`src/rtl/main_control_fsm_pkg.sv`:
```
// Shared encodings for the LEGv8 multi-cycle main control: states, instruction
// classes, alu_op codes and opcode constants.
package main_control_fsm_pkg;

    typedef enum logic [2:0] {
        ST_RESET   = 3'd0,
        ST_FETCH   = 3'd1,
        ST_DECODE  = 3'd2,
        ST_EXECUTE = 3'd3,
        ST_MEM     = 3'd4,
        ST_WB      = 3'd5,
        ST_HALT    = 3'd6
    } state_t;

    typedef enum logic [2:0] {
        CLS_R  = 3'd0,
        CLS_SH = 3'd1,
        CLS_LD = 3'd2,
        CLS_ST = 3'd3,
        CLS_CB = 3'd4,
        CLS_B  = 3'd5
    } iclass_t;

    localparam logic [1:0] ALUOP_ADD    = 2'b00;
    localparam logic [1:0] ALUOP_PASS_B = 2'b01;
    localparam logic [1:0] ALUOP_SHIFT  = 2'b10;
    localparam logic [1:0] ALUOP_RTYPE  = 2'b11;

    localparam logic [10:0] OP_ADD  = 11'b10001011000;
    localparam logic [10:0] OP_SUB  = 11'b11001011000;
    localparam logic [10:0] OP_AND  = 11'b10001010000;
    localparam logic [10:0] OP_ORR  = 11'b10101010000;
    localparam logic [10:0] OP_LSL  = 11'b11010011011;
    localparam logic [10:0] OP_LSR  = 11'b11010011010;
    localparam logic [10:0] OP_LDUR = 11'b11111000010;
    localparam logic [10:0] OP_STUR = 11'b11111000000;
    // CBZ and B carry register/offset bits in the low opcode bits; match prefixes only
    localparam logic [7:0]  OP_CBZ_PFX = 8'b10110100;
    localparam logic [5:0]  OP_B_PFX   = 6'b000101;

endpackage

```
`src/rtl/main_control_fsm_instr_class_decode.sv`:
```
// Combinational opcode classifier: maps an 11-bit LEGv8 opcode to its
// instruction class and flags anything unrecognised as illegal.
module instr_class_decode
    import main_control_fsm_pkg::*;
(
    input  logic [10:0] i_opcode,
    output iclass_t     o_class,
    output logic        o_illegal
);

    always_comb begin
        o_class   = CLS_R;
        o_illegal = 1'b0;
        if (i_opcode == OP_ADD || i_opcode == OP_SUB ||
            i_opcode == OP_AND || i_opcode == OP_ORR) begin
            o_class = CLS_R;
        end else if (i_opcode == OP_LSL || i_opcode == OP_LSR) begin
            o_class = CLS_SH;
        end else if (i_opcode == OP_LDUR) begin
            o_class = CLS_LD;
        end else if (i_opcode == OP_STUR) begin
            o_class = CLS_ST;
        end else if (i_opcode[10:3] == OP_CBZ_PFX) begin
            o_class = CLS_CB;
        end else if (i_opcode[10:5] == OP_B_PFX) begin
            o_class = CLS_B;
        end else begin
            o_illegal = 1'b1;
        end
    end

endmodule

```
`src/rtl/main_control_fsm.sv`:
```
// Multi-cycle main control FSM for the non-pipelined LEGv8 core: sequences
// fetch/decode/execute/mem/writeback, drives datapath enables and counts retires.
module main_control_fsm
    import main_control_fsm_pkg::*;
#(
    parameter int unsigned CNT_W = 32
) (
    input  logic             clk,
    input  logic             reset_n,
    input  logic [10:0]      opcode,
    input  logic             zero,
    input  logic             imem_ready,
    input  logic             dmem_ready,
    output logic             imem_req,
    output logic             ir_write,
    output logic             dmem_req,
    output logic             mem_read,
    output logic             mem_write,
    output logic [1:0]       alu_op,
    output logic             alu_src,
    output logic             reg2_loc,
    output logic             reg_write,
    output logic             mem_to_reg,
    output logic             pc_write,
    output logic             pc_src,
    output logic             instr_done,
    output logic             halted,
    output logic [CNT_W-1:0] retired
);

    state_t           r_state;
    state_t           w_next;
    iclass_t          r_class;
    iclass_t          w_class;
    logic             w_illegal;
    logic             w_retire;
    logic [CNT_W-1:0] r_retired;

    instr_class_decode u_decode (
        .i_opcode  (opcode),
        .o_class   (w_class),
        .o_illegal (w_illegal)
    );

    always_ff @(posedge clk or negedge reset_n) begin
        if (!reset_n) begin
            r_state <= ST_RESET;
        end else begin
            r_state <= w_next;
        end
    end

    always_ff @(posedge clk or negedge reset_n) begin
        if (!reset_n) begin
            r_class <= CLS_R;
        end else if (r_state == ST_DECODE) begin
            r_class <= w_class;
        end
    end

    always_ff @(posedge clk or negedge reset_n) begin
        if (!reset_n) begin
            r_retired <= '0;
        end else if (w_retire) begin
            r_retired <= r_retired + CNT_W'(1);
        end
    end

    assign retired    = r_retired;
    assign instr_done = w_retire;

    always_comb begin
        w_next     = r_state;
        w_retire   = 1'b0;
        imem_req   = 1'b0;
        ir_write   = 1'b0;
        dmem_req   = 1'b0;
        mem_read   = 1'b0;
        mem_write  = 1'b0;
        alu_op     = ALUOP_ADD;
        alu_src    = 1'b0;
        reg2_loc   = 1'b0;
        reg_write  = 1'b0;
        mem_to_reg = 1'b0;
        pc_write   = 1'b0;
        pc_src     = 1'b0;
        halted     = 1'b0;

        case (r_state)
            ST_RESET: w_next = ST_FETCH;

            ST_FETCH: begin
                imem_req = 1'b1;
                ir_write = imem_ready;
                if (imem_ready) w_next = ST_DECODE;
            end

            ST_DECODE: begin
                if (w_illegal) begin
                    w_next = ST_HALT;
                end else begin
                    w_next   = ST_EXECUTE;
                    reg2_loc = (w_class == CLS_ST) || (w_class == CLS_CB);
                end
            end

            ST_EXECUTE: begin
                case (r_class)
                    CLS_R: begin
                        alu_op = ALUOP_RTYPE;
                        w_next = ST_WB;
                    end
                    CLS_SH: begin
                        alu_op  = ALUOP_SHIFT;
                        alu_src = 1'b1;
                        w_next  = ST_WB;
                    end
                    CLS_LD, CLS_ST: begin
                        alu_op  = ALUOP_ADD;
                        alu_src = 1'b1;
                        w_next  = ST_MEM;
                    end
                    CLS_CB: begin
                        alu_op   = ALUOP_PASS_B;
                        pc_write = 1'b1;
                        pc_src   = zero;
                        w_retire = 1'b1;
                        w_next   = ST_FETCH;
                    end
                    CLS_B: begin
                        pc_write = 1'b1;
                        pc_src   = 1'b1;
                        w_retire = 1'b1;
                        w_next   = ST_FETCH;
                    end
                    default: w_next = ST_HALT;
                endcase
            end

            // Store retires in the completing MEM cycle, so PC update and retire
            // are qualified by dmem_ready to fire exactly once.
            ST_MEM: begin
                dmem_req  = 1'b1;
                mem_read  = (r_class == CLS_LD);
                mem_write = (r_class == CLS_ST);
                alu_op    = ALUOP_ADD;
                alu_src   = 1'b1;
                if (dmem_ready) begin
                    if (r_class == CLS_LD) begin
                        w_next = ST_WB;
                    end else begin
                        pc_write = 1'b1;
                        w_retire = 1'b1;
                        w_next   = ST_FETCH;
                    end
                end
            end

            ST_WB: begin
                reg_write  = 1'b1;
                mem_to_reg = (r_class == CLS_LD);
                pc_write   = 1'b1;
                w_retire   = 1'b1;
                w_next     = ST_FETCH;
            end

            ST_HALT: halted = 1'b1;

            default: w_next = ST_RESET;
        endcase
    end

endmodule

```
`config.mk`:
```
export PLATFORM = ihp-sg13g2
export DESIGN_NAME = main_control_fsm
export DESIGN_NICKNAME = d
export VERILOG_FILES = /design/src/rtl/main_control_fsm_pkg.sv /design/src/rtl/main_control_fsm_instr_class_decode.sv /design/src/rtl/main_control_fsm.sv
export SDC_FILE = /design/constraint.sdc
export NUM_CORES = 1
export LEC_CHECK = 0
export BUFFER_PORTS_ARGS = -buffer_cell sg13g2_buf_2
export CAP_MARGIN = 20
export CORE_MARGIN = 20
export CORE_UTILIZATION = 57
export DETAILED_ROUTE_END_ITERATION = 12
export HOLD_SLACK_MARGIN = 0.02
export PLACE_DENSITY = 0.94
export SLEW_MARGIN = 20
export SYNTH_ARGS = -nofsm -noshare
export SYNTH_HDL_FRONTEND = slang
export SYNTH_SLANG_ARGS = --single-unit
```
`constraint.sdc`:
```
create_clock -name clk -period 2.7 [get_ports clk]
set_input_delay 0.54 -clock clk [delete_from_list [all_inputs] [get_ports clk]]
set_output_delay 0.54 -clock clk [all_outputs]
set_load 0.05 [all_outputs]
```
`ihp-sg13g2_excerpts/config.mk`:
```
# Some lines of ihp-sg13g2/config.mk
# A value set with ?= is a default, which the design's own settings replace.
export DONT_USE_CELLS += \
sg13g2_lgcp_1 \
sg13g2_sighold \
sg13g2_slgcp_1 \
sg13g2_dfrbp_2
export MIN_ROUTING_LAYER    ?= Metal2
export MAX_ROUTING_LAYER    ?= Metal5
```
`ihp-sg13g2_excerpts/tech.lef`:
```
# Some lines of ihp-sg13g2/lef/sg13g2_tech.lef
LAYER Metal1
  TYPE ROUTING ;
  DIRECTION HORIZONTAL ;
  PITCH 0.42 ;
  WIDTH 0.16 ;
END Metal1
LAYER Metal2
  TYPE ROUTING ;
  DIRECTION VERTICAL ;
  PITCH 0.48 ;
  WIDTH 0.20 ;
END Metal2
LAYER Metal3
  TYPE ROUTING ;
  DIRECTION HORIZONTAL ;
  PITCH 0.42 ;
  WIDTH 0.20 ;
END Metal3
LAYER Metal4
  TYPE ROUTING ;
  DIRECTION VERTICAL ;
  PITCH 0.48 ;
  WIDTH 0.20 ;
END Metal4
LAYER Metal5
  TYPE ROUTING ;
  DIRECTION HORIZONTAL ;
  PITCH 0.42 ;
  WIDTH 0.20 ;
END Metal5
# Some lines of ihp-sg13g2/lef/sg13g2_stdcell.lef
SITE CoreSite
  CLASS CORE ;
  SIZE 0.48 BY 3.78 ;
END CoreSite
```
`ihp-sg13g2_excerpts/setRC.tcl`:
```
# Some lines of ihp-sg13g2/setRC.tcl
# kohm/um and pF/um, for estimates until the routed wires are extracted.
set_layer_rc -layer Metal2 -resistance 2.53519E-03 -capacitance 1.69121E-04
set_layer_rc -layer Metal3 -resistance 1.54329E-03 -capacitance 1.82832E-04
set_layer_rc -layer Metal4 -resistance 6.31424E-04 -capacitance 1.66454E-04
set_layer_rc -layer Metal5 -resistance 6.84051E-04 -capacitance 8.57431E-05
set_wire_rc -signal -resistance 2.07259E-03 -capacitance 1.73072E-04
set_wire_rc -clock -resistance 2.48603E-03 -capacitance 1.44812E-04
```
`ihp-sg13g2_excerpts/cells.lib`:
```
/* An excerpt, not the whole library; the values are those that the flow read. It holds, for a
   selection of cell families, the type with the most total area after synthesis. It also covers
   part of the worst setup path after synthesis. Delay tables are given for some arcs of that path.
   Further tables are examples, with their first few index points only. Everything else is left out.
   */
/* ihp-sg13g2/lib/sg13g2_stdcell_typ_1p20V_25C.lib */
library (sg13g2_stdcell_typ_1p20V_25C) {
  delay_model : table_lookup;
  capacitive_load_unit (1,pf);
  leakage_power_unit : "1pW";
  time_unit : "1ns";
  voltage_unit : "1V";
  nom_temperature : 25;
  nom_voltage : 1.2;
  operating_conditions (sg13g2_stdcell_typ_1p20V_25C) {
    process : 1;
    temperature : 25;
    voltage : 1.2;
  }
  power_lut_template (POWER_7x7ds1) {
    variable_1 : input_transition_time;
    variable_2 : total_output_net_capacitance;
  }
  lu_table_template (TIMING_DELAY_7x7ds1) {
    variable_1 : input_net_transition;
    variable_2 : total_output_net_capacitance;
  }
  power_lut_template (passive_POWER_7x1ds1) {
    variable_1 : input_transition_time;
  }
  cell (sg13g2_a21oi_1) {
    area : 9.072;
    pin (Y) {
      direction : "output";
      function : "!((A1*A2)+B1)";
      timing () {
        related_pin : "A2";
        timing_sense : negative_unate;
        timing_type : combinational;
        cell_fall (TIMING_DELAY_7x7ds1) {
          index_1 ("0.0186, 0.0966, 0.174, 0.3294, 0.6408, 1.263, 2.5074");
          index_2 ("0.001, 0.0234, 0.039, 0.0648, 0.108, 0.18, 0.3");
          values ( \
            "0.0437264, 0.138243, 0.202253, 0.307777, 0.484323, 0.777835, 1.26719", \
            "0.0725252, 0.175583, 0.240124, 0.345771, 0.522307, 0.816419, 1.30523", \
            "0.0914559, 0.207923, 0.275062, 0.381905, 0.558629, 0.85247, 1.34211", \
            "0.117786, 0.261257, 0.336195, 0.449849, 0.629933, 0.924408, 1.41415", \
            "0.153592, 0.344823, 0.436272, 0.566693, 0.762833, 1.06775, 1.55973", \
            "0.200996, 0.46861, 0.587389, 0.752247, 0.983912, 1.32493, 1.84301", \
            "0.265774, 0.637842, 0.805929, 1.027, 1.32473, 1.73945, 2.33171" \
          );
        }
      }
    }
    pin (A1) {
      direction : "input";
      capacitance : 0.00301392;
      rise_capacitance : 0.00298592;
      fall_capacitance : 0.00304192;
    }
    pin (A2) {
      direction : "input";
      capacitance : 0.00304949;
      rise_capacitance : 0.00309582;
      fall_capacitance : 0.00300316;
    }
    pin (B1) {
      direction : "input";
      capacitance : 0.00287829;
      rise_capacitance : 0.0029488;
      fall_capacitance : 0.00280779;
    }
  }
  cell (sg13g2_dfrbpq_1) {
    area : 48.9888;
    cell_leakage_power : 510.516;
    pin (Q) {
      direction : "output";
      function : "IQ";
    }
    pin (CLK) {
      direction : "input";
      capacitance : 0.00276968;
      rise_capacitance : 0.00296935;
      fall_capacitance : 0.00253673;
      internal_power () {
        rise_power (passive_POWER_7x1ds1) {
          index_1 ("0.0186, 0.0966");
          values ( \
            "0.0110468, 0.0106605" \
          );
        }
      }
    }
    pin (D) {
      direction : "input";
      capacitance : 0.00141962;
      rise_capacitance : 0.00140953;
      fall_capacitance : 0.00142972;
    }
    pin (RESET_B) {
      direction : "input";
      capacitance : 0.00508666;
      rise_capacitance : 0.00509659;
      fall_capacitance : 0.00507838;
    }
    ff (IQ,IQN) {
      clear : "RESET_B'";
      clocked_on : "CLK";
      next_state : "D";
    }
  }
  cell (sg13g2_nand2_1) {
    area : 7.2576;
    cell_leakage_power : 81.2456;
    pin (Y) {
      direction : "output";
      function : "!(A*B)";
    }
    pin (A) {
      direction : "input";
      capacitance : 0.00288593;
      rise_capacitance : 0.00292764;
      fall_capacitance : 0.00284422;
    }
    pin (B) {
      direction : "input";
      capacitance : 0.00297812;
      rise_capacitance : 0.00309603;
      fall_capacitance : 0.0028602;
    }
  }
  cell (sg13g2_nand4_1) {
    area : 10.8864;
    pin (Y) {
      direction : "output";
      function : "!(A*B*C*D)";
      timing () {
        related_pin : "D";
        timing_sense : negative_unate;
        timing_type : combinational;
        cell_fall (TIMING_DELAY_7x7ds1) {
          index_1 ("0.0186, 0.0966, 0.174, 0.3294, 0.6408, 1.263, 2.5074");
          index_2 ("0.001, 0.0234, 0.039, 0.0648, 0.108, 0.18, 0.3");
          values ( \
            "0.0829563, 0.26089, 0.383439, 0.585524, 0.924268, 1.4886, 2.429", \
            "0.108794, 0.289985, 0.412895, 0.615797, 0.954387, 1.51909, 2.45905", \
            "0.1265, 0.313436, 0.436884, 0.639755, 0.978807, 1.54337, 2.48389", \
            "0.15249, 0.354015, 0.480567, 0.684932, 1.02435, 1.58912, 2.53059", \
            "0.187634, 0.422377, 0.557601, 0.77073, 1.11463, 1.68012, 2.62139", \
            "0.228723, 0.531543, 0.685669, 0.918641, 1.28188, 1.86062, 2.80524", \
            "0.284925, 0.693449, 0.885356, 1.15815, 1.56272, 2.18255, 3.1595" \
          );
        }
      }
    }
    pin (A) {
      direction : "input";
      capacitance : 0.00287103;
      rise_capacitance : 0.00290247;
      fall_capacitance : 0.00283958;
    }
    pin (B) {
      direction : "input";
      capacitance : 0.00301034;
      rise_capacitance : 0.00310698;
      fall_capacitance : 0.00291369;
    }
    pin (C) {
      direction : "input";
      capacitance : 0.00302907;
      rise_capacitance : 0.00313842;
      fall_capacitance : 0.00291972;
    }
    pin (D) {
      direction : "input";
      capacitance : 0.00299934;
      rise_capacitance : 0.00312127;
      fall_capacitance : 0.00287742;
    }
  }
  cell (sg13g2_nor2_1) {
    area : 7.2576;
    cell_leakage_power : 82.9235;
    pin (Y) {
      direction : "output";
      function : "!(A+B)";
      timing () {
        related_pin : "A";
        timing_sense : negative_unate;
        timing_type : combinational;
        cell_rise (TIMING_DELAY_7x7ds1) {
          index_1 ("0.0186, 0.0966, 0.174, 0.3294, 0.6408, 1.263, 2.5074");
          index_2 ("0.001, 0.0234, 0.039, 0.0648, 0.108, 0.18, 0.3");
          values ( \
            "0.0419479, 0.172917, 0.262696, 0.410879, 0.65908, 1.07259, 1.76256", \
            "0.0656106, 0.20404, 0.294121, 0.442904, 0.691418, 1.10509, 1.79543", \
            "0.078468, 0.231196, 0.322426, 0.471306, 0.720053, 1.13415, 1.82326", \
            "0.0942048, 0.278964, 0.376611, 0.528871, 0.778382, 1.19248, 1.88214", \
            "0.113173, 0.354733, 0.468592, 0.635964, 0.89528, 1.31255, 2.0027", \
            "0.138483, 0.462657, 0.607311, 0.806095, 1.09842, 1.54006, 2.23976", \
            "0.171975, 0.607649, 0.801928, 1.06065, 1.41535, 1.92632, 2.68189" \
          );
        }
      }
    }
    pin (A) {
      direction : "input";
      capacitance : 0.00304068;
      rise_capacitance : 0.00301218;
      fall_capacitance : 0.00306918;
    }
    pin (B) {
      direction : "input";
      capacitance : 0.00291906;
      rise_capacitance : 0.00299277;
      fall_capacitance : 0.00284534;
    }
  }
  cell (sg13g2_o21ai_1) {
    area : 9.072;
    cell_leakage_power : 126.64;
    pin (Y) {
      direction : "output";
      function : "!((A1+A2)*B1)";
    }
    pin (A1) {
      direction : "input";
      capacitance : 0.00337155;
      rise_capacitance : 0.00346418;
      fall_capacitance : 0.00327892;
    }
    pin (A2) {
      direction : "input";
      capacitance : 0.0033406;
      rise_capacitance : 0.00352754;
      fall_capacitance : 0.00315366;
    }
    pin (B1) {
      direction : "input";
      capacitance : 0.00320963;
      rise_capacitance : 0.00329962;
      fall_capacitance : 0.00311964;
    }
  }
  cell (sg13g2_xor2_1) {
    area : 14.5152;
    cell_leakage_power : 184.817;
    pin (X) {
      direction : "output";
      function : "(A^B)";
      internal_power () {
        related_pin : "B";
        rise_power (POWER_7x7ds1) {
          index_1 ("0.0186, 0.0966, 0.174");
          index_2 ("0.001, 0.0234");
          values ( \
            "0.00742155, 0.00698425", \
            "0.00669373, 0.00663575", \
            "0.00653117, 0.00655329" \
          );
        }
      }
    }
    pin (A) {
      direction : "input";
      capacitance : 0.00574527;
      rise_capacitance : 0.00581365;
      fall_capacitance : 0.00567688;
    }
    pin (B) {
      direction : "input";
      capacitance : 0.00513561;
      rise_capacitance : 0.00521677;
      fall_capacitance : 0.00505445;
    }
  }
}
```
## Yosys cells after proc, flatten, opt, wreduce, memory -nomap -nowiden

Cells that the tools add are included.

- Input port bits: 16
- Register bits: 38
- Word-level logic and storage cells: 81

- Reduce and logical (&&, ||, !) cells: 13
- Multiplexer cells: 38
- $add $sub $neg: 1
- Bitwise logic cells: 1
- Equal/unequal tests: 25

Operators by type and width:

| kind | count |
|---|---|
| $eq 11x11->1 const B | 8 |
| $add 32x1->32 const B | 1 |
| $mux 3 | 10 |
| $mux 1 | 21 |
| $eq 3x3->1 const B | 6 |
| $pmux 3 s6 | 1 |
| $eq 3x2->1 const B | 5 |
| $pmux 3 s3 | 1 |
| $eq 8x8->1 const B | 1 |
| $reduce_or 2->1 | 4 |
| $eq 3x1->1 const B | 2 |
| $eq 6x3->1 const B | 1 |
| $logic_not 3->1 | 2 |
| $pmux 2 s3 | 1 |
| $logic_or 1x1->1 | 5 |
| $ne 2x2->1 const B | 2 |
| $pmux 1 s2 | 2 |
| $pmux 1 s3 | 1 |
| $reduce_and 3->1 | 1 |
| $reduce_or 3->1 | 1 |
| $mux 2 | 1 |
| $not 1->1 | 1 |

## Depth between registers and ports, before layout

- Word-level depth: 11
- Depth in mapped cells: 7
- Gate-level depth less buffers: 6

## Modules after synthesis

Synthesis repeated with hierarchy kept, for this count alone.

- Cells, all modules: 229
- Area total of the unflattened synthesis: 3837.4 µm²

Modules (own cells, without submodules):

| module | cells an instance | seq. area each (µm²) | times used | area an instance (µm²) |
|---|---|---|---|---|
| main_control_fsm | 202 | 1861.6 | 1 | 3588.8 |
| instr_class_decode | 27 | 0.0 | 1 | 248.6 |

## Least setup slack after synthesis

Ideal clock, no wire load.

- Kind: input port to output port
- From: input port opcode[4]
- To: output port reg2_loc
- Setup slack: 0.882 ns
- Data arrival time: 1.278 ns
- Cell stages on the path: 5
- Data required time: 2.160 ns
- Cells stage by stage: nor2_1 > nand4_1 > nor2_1 > a21oi_1 > nor2b_1

- Cells in the longest elaborated chain, start to end: 10

Ends and longest elaborated chain:

| what | RTL line | RTL |
|---|---|---|
| from (decl) | main_control_fsm.sv:10 | `input logic [10:0] opcode,` |
| $eq 8x8->1 | main_control_fsm_instr_class_decode.sv:23 | `end else if (i_opcode[10:3] == OP_CBZ_PFX) begin` |
| $mux 3 | main_control_fsm_instr_class_decode.sv:23 |  |
| $mux 3 | main_control_fsm_instr_class_decode.sv:21 | `end else if (i_opcode == OP_STUR) begin` |
| $mux 3 | main_control_fsm_instr_class_decode.sv:19 | `end else if (i_opcode == OP_LDUR) begin` |
| $mux 3 | main_control_fsm_instr_class_decode.sv:17 | `end else if (i_opcode == OP_LSL \|\| i_opcode == OP_LSR) begin` |
| $mux 3 | main_control_fsm_instr_class_decode.sv:14 | `if (i_opcode == OP_ADD \|\| i_opcode == OP_SUB \|\|` |
| $eq 3x2->1 / $eq 3x3->1 (equally long branches) | main_control_fsm.sv:103 | `reg2_loc = (w_class == CLS_ST) \|\| (w_class == CLS_CB);` |
| $logic_or 1x1->1 | main_control_fsm.sv:103 |  |
| $mux 1 * | main_control_fsm.sv:99 | `if (w_illegal) begin` |
| $mux 1 * | main_control_fsm.sv:89 | `case (r_state)` |
| to (decl) | main_control_fsm.sv:21 | `output logic reg2_loc,` |

Mark *: on every way between the ends. The rest lies on a longest branch, timed or not.

## Worst setup path in the final report

- From: register r_state[0]
- To: output port pc_write

- Cells in the longest elaborated chain, start to end: 2

Ends and longest elaborated chain:

| what | RTL line | RTL |
|---|---|---|
| from (decl) | main_control_fsm.sv:31 | `state_t r_state;` |
| from (signal assigned) | main_control_fsm.sv:49 | `r_state <= w_next;` |
| $eq 3x3->1 / $eq 3x2->1 (equally long branches) | main_control_fsm.sv:89 |  |
| $pmux 1 s3 * | main_control_fsm.sv:89 |  |
| to (decl) | main_control_fsm.sv:24 | `output logic pc_write,` |

Marks and branches as above.

## The excerpt's cells in the synthesized netlist

Instances and area:

| library cell | count | area of all instances (µm²) |
|---|---|---|
| dfrbpq_1 | 38 | 1861.6 |
| xor2_1 | 17 | 246.8 |
| nor2_1 | 24 | 174.2 |
| o21ai_1 | 13 | 117.9 |
| nand2_1 | 16 | 116.1 |
| nand4_1 | 10 | 108.9 |
| a21oi_1 | 3 | 27.2 |
| types not in the excerpt (23) | 103 | 1157.5 |
| total | 224 | 3810.2 |

## Slew, load and delay along the worst setup path after synthesis

Ideal clock, no wire load.

- Kind: input port to output port
- Arrival at the input port: 0.5400 ns

Arcs:

| library cell | arc | edge in and out | slew at the input (ns) | fanout | load capacitance (pF) | cell delay (ns) |
|---|---|---|---|---|---|---|
| nor2_1 | A->Y | fall->rise | 0.0000 | 2 | 0.0062 | 0.0664 |
| nand4_1 | D->Y | rise->fall | 0.0674 | 3 | 0.0088 | 0.1621 |
| nor2_1 | B->Y | fall->rise | 0.1340 | 2 | 0.0060 | 0.0990 |
| a21oi_1 | A2->Y | rise->fall | 0.0870 | 1 | 0.0028 | 0.0774 |
| nor2b_1 | A->Y | fall->rise | 0.0447 | 1 | 0.0500 | 0.3334 |

- Data arrival time: 1.2784 ns
- Data required time: 2.1600 ns
- Setup slack: 0.8816 ns

==> flow_metrics.env <==
export IMPL_outcome="completed"
export IMPL_drt_pass1_iterations=4
export IMPL_min_period_ns=1.94
export IMPL_finClkSkew_ns=0.00462
export IMPL_rsz0062_at_grt="false"
export IMPL_place_congestion=0.523
export IMPL_antenna_cells=0
export IMPL_combPwrFrac=0.285
export IMPL_clk_pin_slew_ns=0.04
export IMPL_p_switching_w=0.000499
export IMPL_leakage_nw=128
export IMPL_io_pins=63
export IMPL_synth_main_ff_cell="dfrbpq_1"
export IMPL_intPower_w=0.00110
export IMPL_grt_pass1_wl_mm=11.6
export IMPL_hold_path_class="reg -> reg"
export IMPL_hold_violations=0
export IMPL_synth_top_area_cell="dfrbpq_1"
export IMPL_cts_tree="built"
export IMPL_routed_wl_mm=7.39
export IMPL_insertion_delay_ns=0.22
export IMPL_setup_viol=0
export IMPL_drtAntennaViolNets=0
export IMPL_port_buffers=62
export IMPL_initial_utilization=0.618
export IMPL_route_detailed_drc=0
export IMPL_fillers=293
export IMPL_critPathLaunchType="register"
export IMPL_fp_dieW_um=122
export IMPL_avgRoutedWirePerCell_um=24.7
export IMPL_setup_tns_ns=0
export IMPL_r2r_start="retired[8]"
export IMPL_vias=1783
export IMPL_cts_resized=0
export IMPL_cp_data_arrival_time_ns=1.40
export IMPL_syn_avg_cell_area_um2=17.0
export IMPL_yosysTopAreaCellShare=0.489
export IMPL_yosysUniqueCellTypes=30
export IMPL_drv_slew=0
export IMPL_drv_fanout=0
export IMPL_die_height_um=122
export IMPL_core_area_um2=6170
export IMPL_swShare=0.312
export IMPL_critPathKind="reg -> out"
export IMPL_worst_slew_pin_slew_ns=0.510
export IMPL_grt_pass1_vias=1853
export IMPL_clkSinkCount=38
export IMPL_htreeDepth=3
export IMPL_crit_path_end_kind="output pin"
export IMPL_max_freq_mhz=515
export IMPL_cts_setup_buffers=0
export IMPL_cts_root_buf="buf_4"
export IMPL_synth_seq_cells=38
export IMPL_min_period_over_period=0.719
export IMPL_cts_buffer_depth=2
export IMPL_area_growth_pct=17.9
export IMPL_max_slew_margin=0.797
export IMPL_ys_top_cells_by_count="dfrbpq_1 (38), nor2_1 (24), xor2_1 (17)"
export IMPL_dpl_hpwl_mm=6.01
export IMPL_drv_cap=0
export IMPL_worstSetupStartpoint="r_state[0]"
export IMPL_gr_total_overflow=0
export IMPL_cp_required_ns=2.16
export IMPL_synth_area_top_cells="dfrbpq_1 (49%), xor2_1 (6.5%), xnor2_1 (5.7%), nor2_1 (4.6%), nor4_2 (4.0%)"
export IMPL_tap_cells=0
export IMPL_die_area_um2=14800
export IMPL_synth_most_common_cell="dfrbpq_1"
export IMPL_numCtsBuffers=9
export IMPL_critPathMaxFanout=8
export IMPL_grt_start_max_net_pins=9
export IMPL_drive_gt1_frac=0.268
export IMPL_syn_area_um2=3810
export IMPL_ir_worst_vdd_v=0.00345
export IMPL_holdCritStartpoint="retired[31]"
export IMPL_antenna_found_initial=0
export IMPL_hold_buffers=0
export IMPL_yosys_warnings=1
export IMPL_power_density_nw_per_um2=355
export IMPL_syn_nets=240
export IMPL_syn_inst=224
export IMPL_grt_util_all_layers=0.0706
export IMPL_hold_ws_ns=0.277
export IMPL_dr_first_iter_drc_count=76
export IMPL_seqPwrFrac=0.561
export IMPL_power_frac_clock=0.154
export IMPL_rows=20
export IMPL_yosysSeqAreaShare=0.489
export IMPL_routed_via_density=5.96
export IMPL_fin_nets=315
-- worst max-delay path, stage by stage, from the launching register on --
cell      delay (ns)
dfrbpq_1        0.26
nand3b_1        0.26
nor3_2          0.21
nor2_1          0.18
inv_2           0.10
buf_2           0.17
-- sequential cells by signal, summed over array words and instances, names as in the netlist --
| register | count |
|---|---|
| retired | 32 |
| r_class | 3 |
| r_state | 3 |
-- through the flow --
| step | area [um2] | power (W) | cells | worst slack [ns] | utilization |
|---|---|---|---|---|---|
| floorplan | 3810 | 0.00123 | 224 | 0.882 | - |
| global placement | 4350 | 0.00135 | 288 | 0.872 | 0.705 |
| detailed placement | 4350 | 0.00136 | 288 | 0.820 | 0.705 |
| CTS | 4490 | 0.00160 | 299 | 0.756 | 0.728 |
| global route | 4490 | 0.00167 | 299 | 0.618 | 0.728 |
| finish | 4490 | 0.00160 | 299 | 0.757 | 0.728 |
-- power groups by stage --
stage / Sequential (W) / Combinational [W] / Clock, W
floorplan: 0.000953 / 0.000279 / 0
global placement: 0.000900 / 0.000447 / 0
detailed placement: 0.000903 / 0.000454 / 0
CTS: 0.000894 / 0.000458 / 0.000248
global route: 0.000903 / 0.000492 / 0.000271
finish: 0.000895 / 0.000455 / 0.000245
-- cell families (layout without fill, tap and decap cells) --
logic type | Yosys count | in the layout | share of synthesized area
simple gates | 109 | 109 | 0.285
flops | 38 | 38 | 0.489
xor+xnor | 32 | 32 | 0.122
buf+inv | 24 | 99 | 0.0481
compound gates | 20 | 20 | 0.0519
mux | 1 | 1 | 0.00476
-- cell type report --
type                    instances  area (um2)  area share
clock buffers                   9         131      0.0291
clock inverters                 2        10.9     0.00242
inverters                      16        88.9      0.0198
multi-input cells             162        1770       0.393
flip-flops and latches         38        1860       0.414
repair buffers                 72         635       0.141
-- worst paths after layout --
check,end,slack (ns),depth (start not counted)
worst max-delay path,pc_write,0.76,5
worst min-delay path,retired[31],0.28,1
worst max register to register,retired[21],1.01,5
worst min register to register,retired[31],0.28,1
max in group asynchronous,r_state[2],1.67,3
min in group asynchronous,retired[20],0.50,1
-- routing by layer --
metal   global-route usage  wire (um)  vias to the layer above
Metal1                   -          -                      947
Metal2               0.190       4100                      794
Metal3               0.102       3090                       42
Metal4             0.00163        190                        0
Metal5                   0          0                        -
-- placed cells by master (no fill, tap or decap) --
master,n
buf_4,9
nor2_1,24
nand4_1,10
a22oi_1,1
nor4_2,7
nor2b_1,5
nand3b_1,2
nand3_1,9
nand2_1,16
inv_1,17
dfrbpq_1,38
buf_1,10
buf_2,62
xor2_1,17
a21oi_1,3
inv_2,1
or2_1,4
nand2b_1,4
nor4_1,7
and4_1,3
a21o_1,1
a221oi_1,2
and2_1,2
o21ai_1,13
nor3_1,10
mux2_1,1
and3_1,5
xnor2_1,15
nor3_2,1
(Power assumes the default switching activity.)
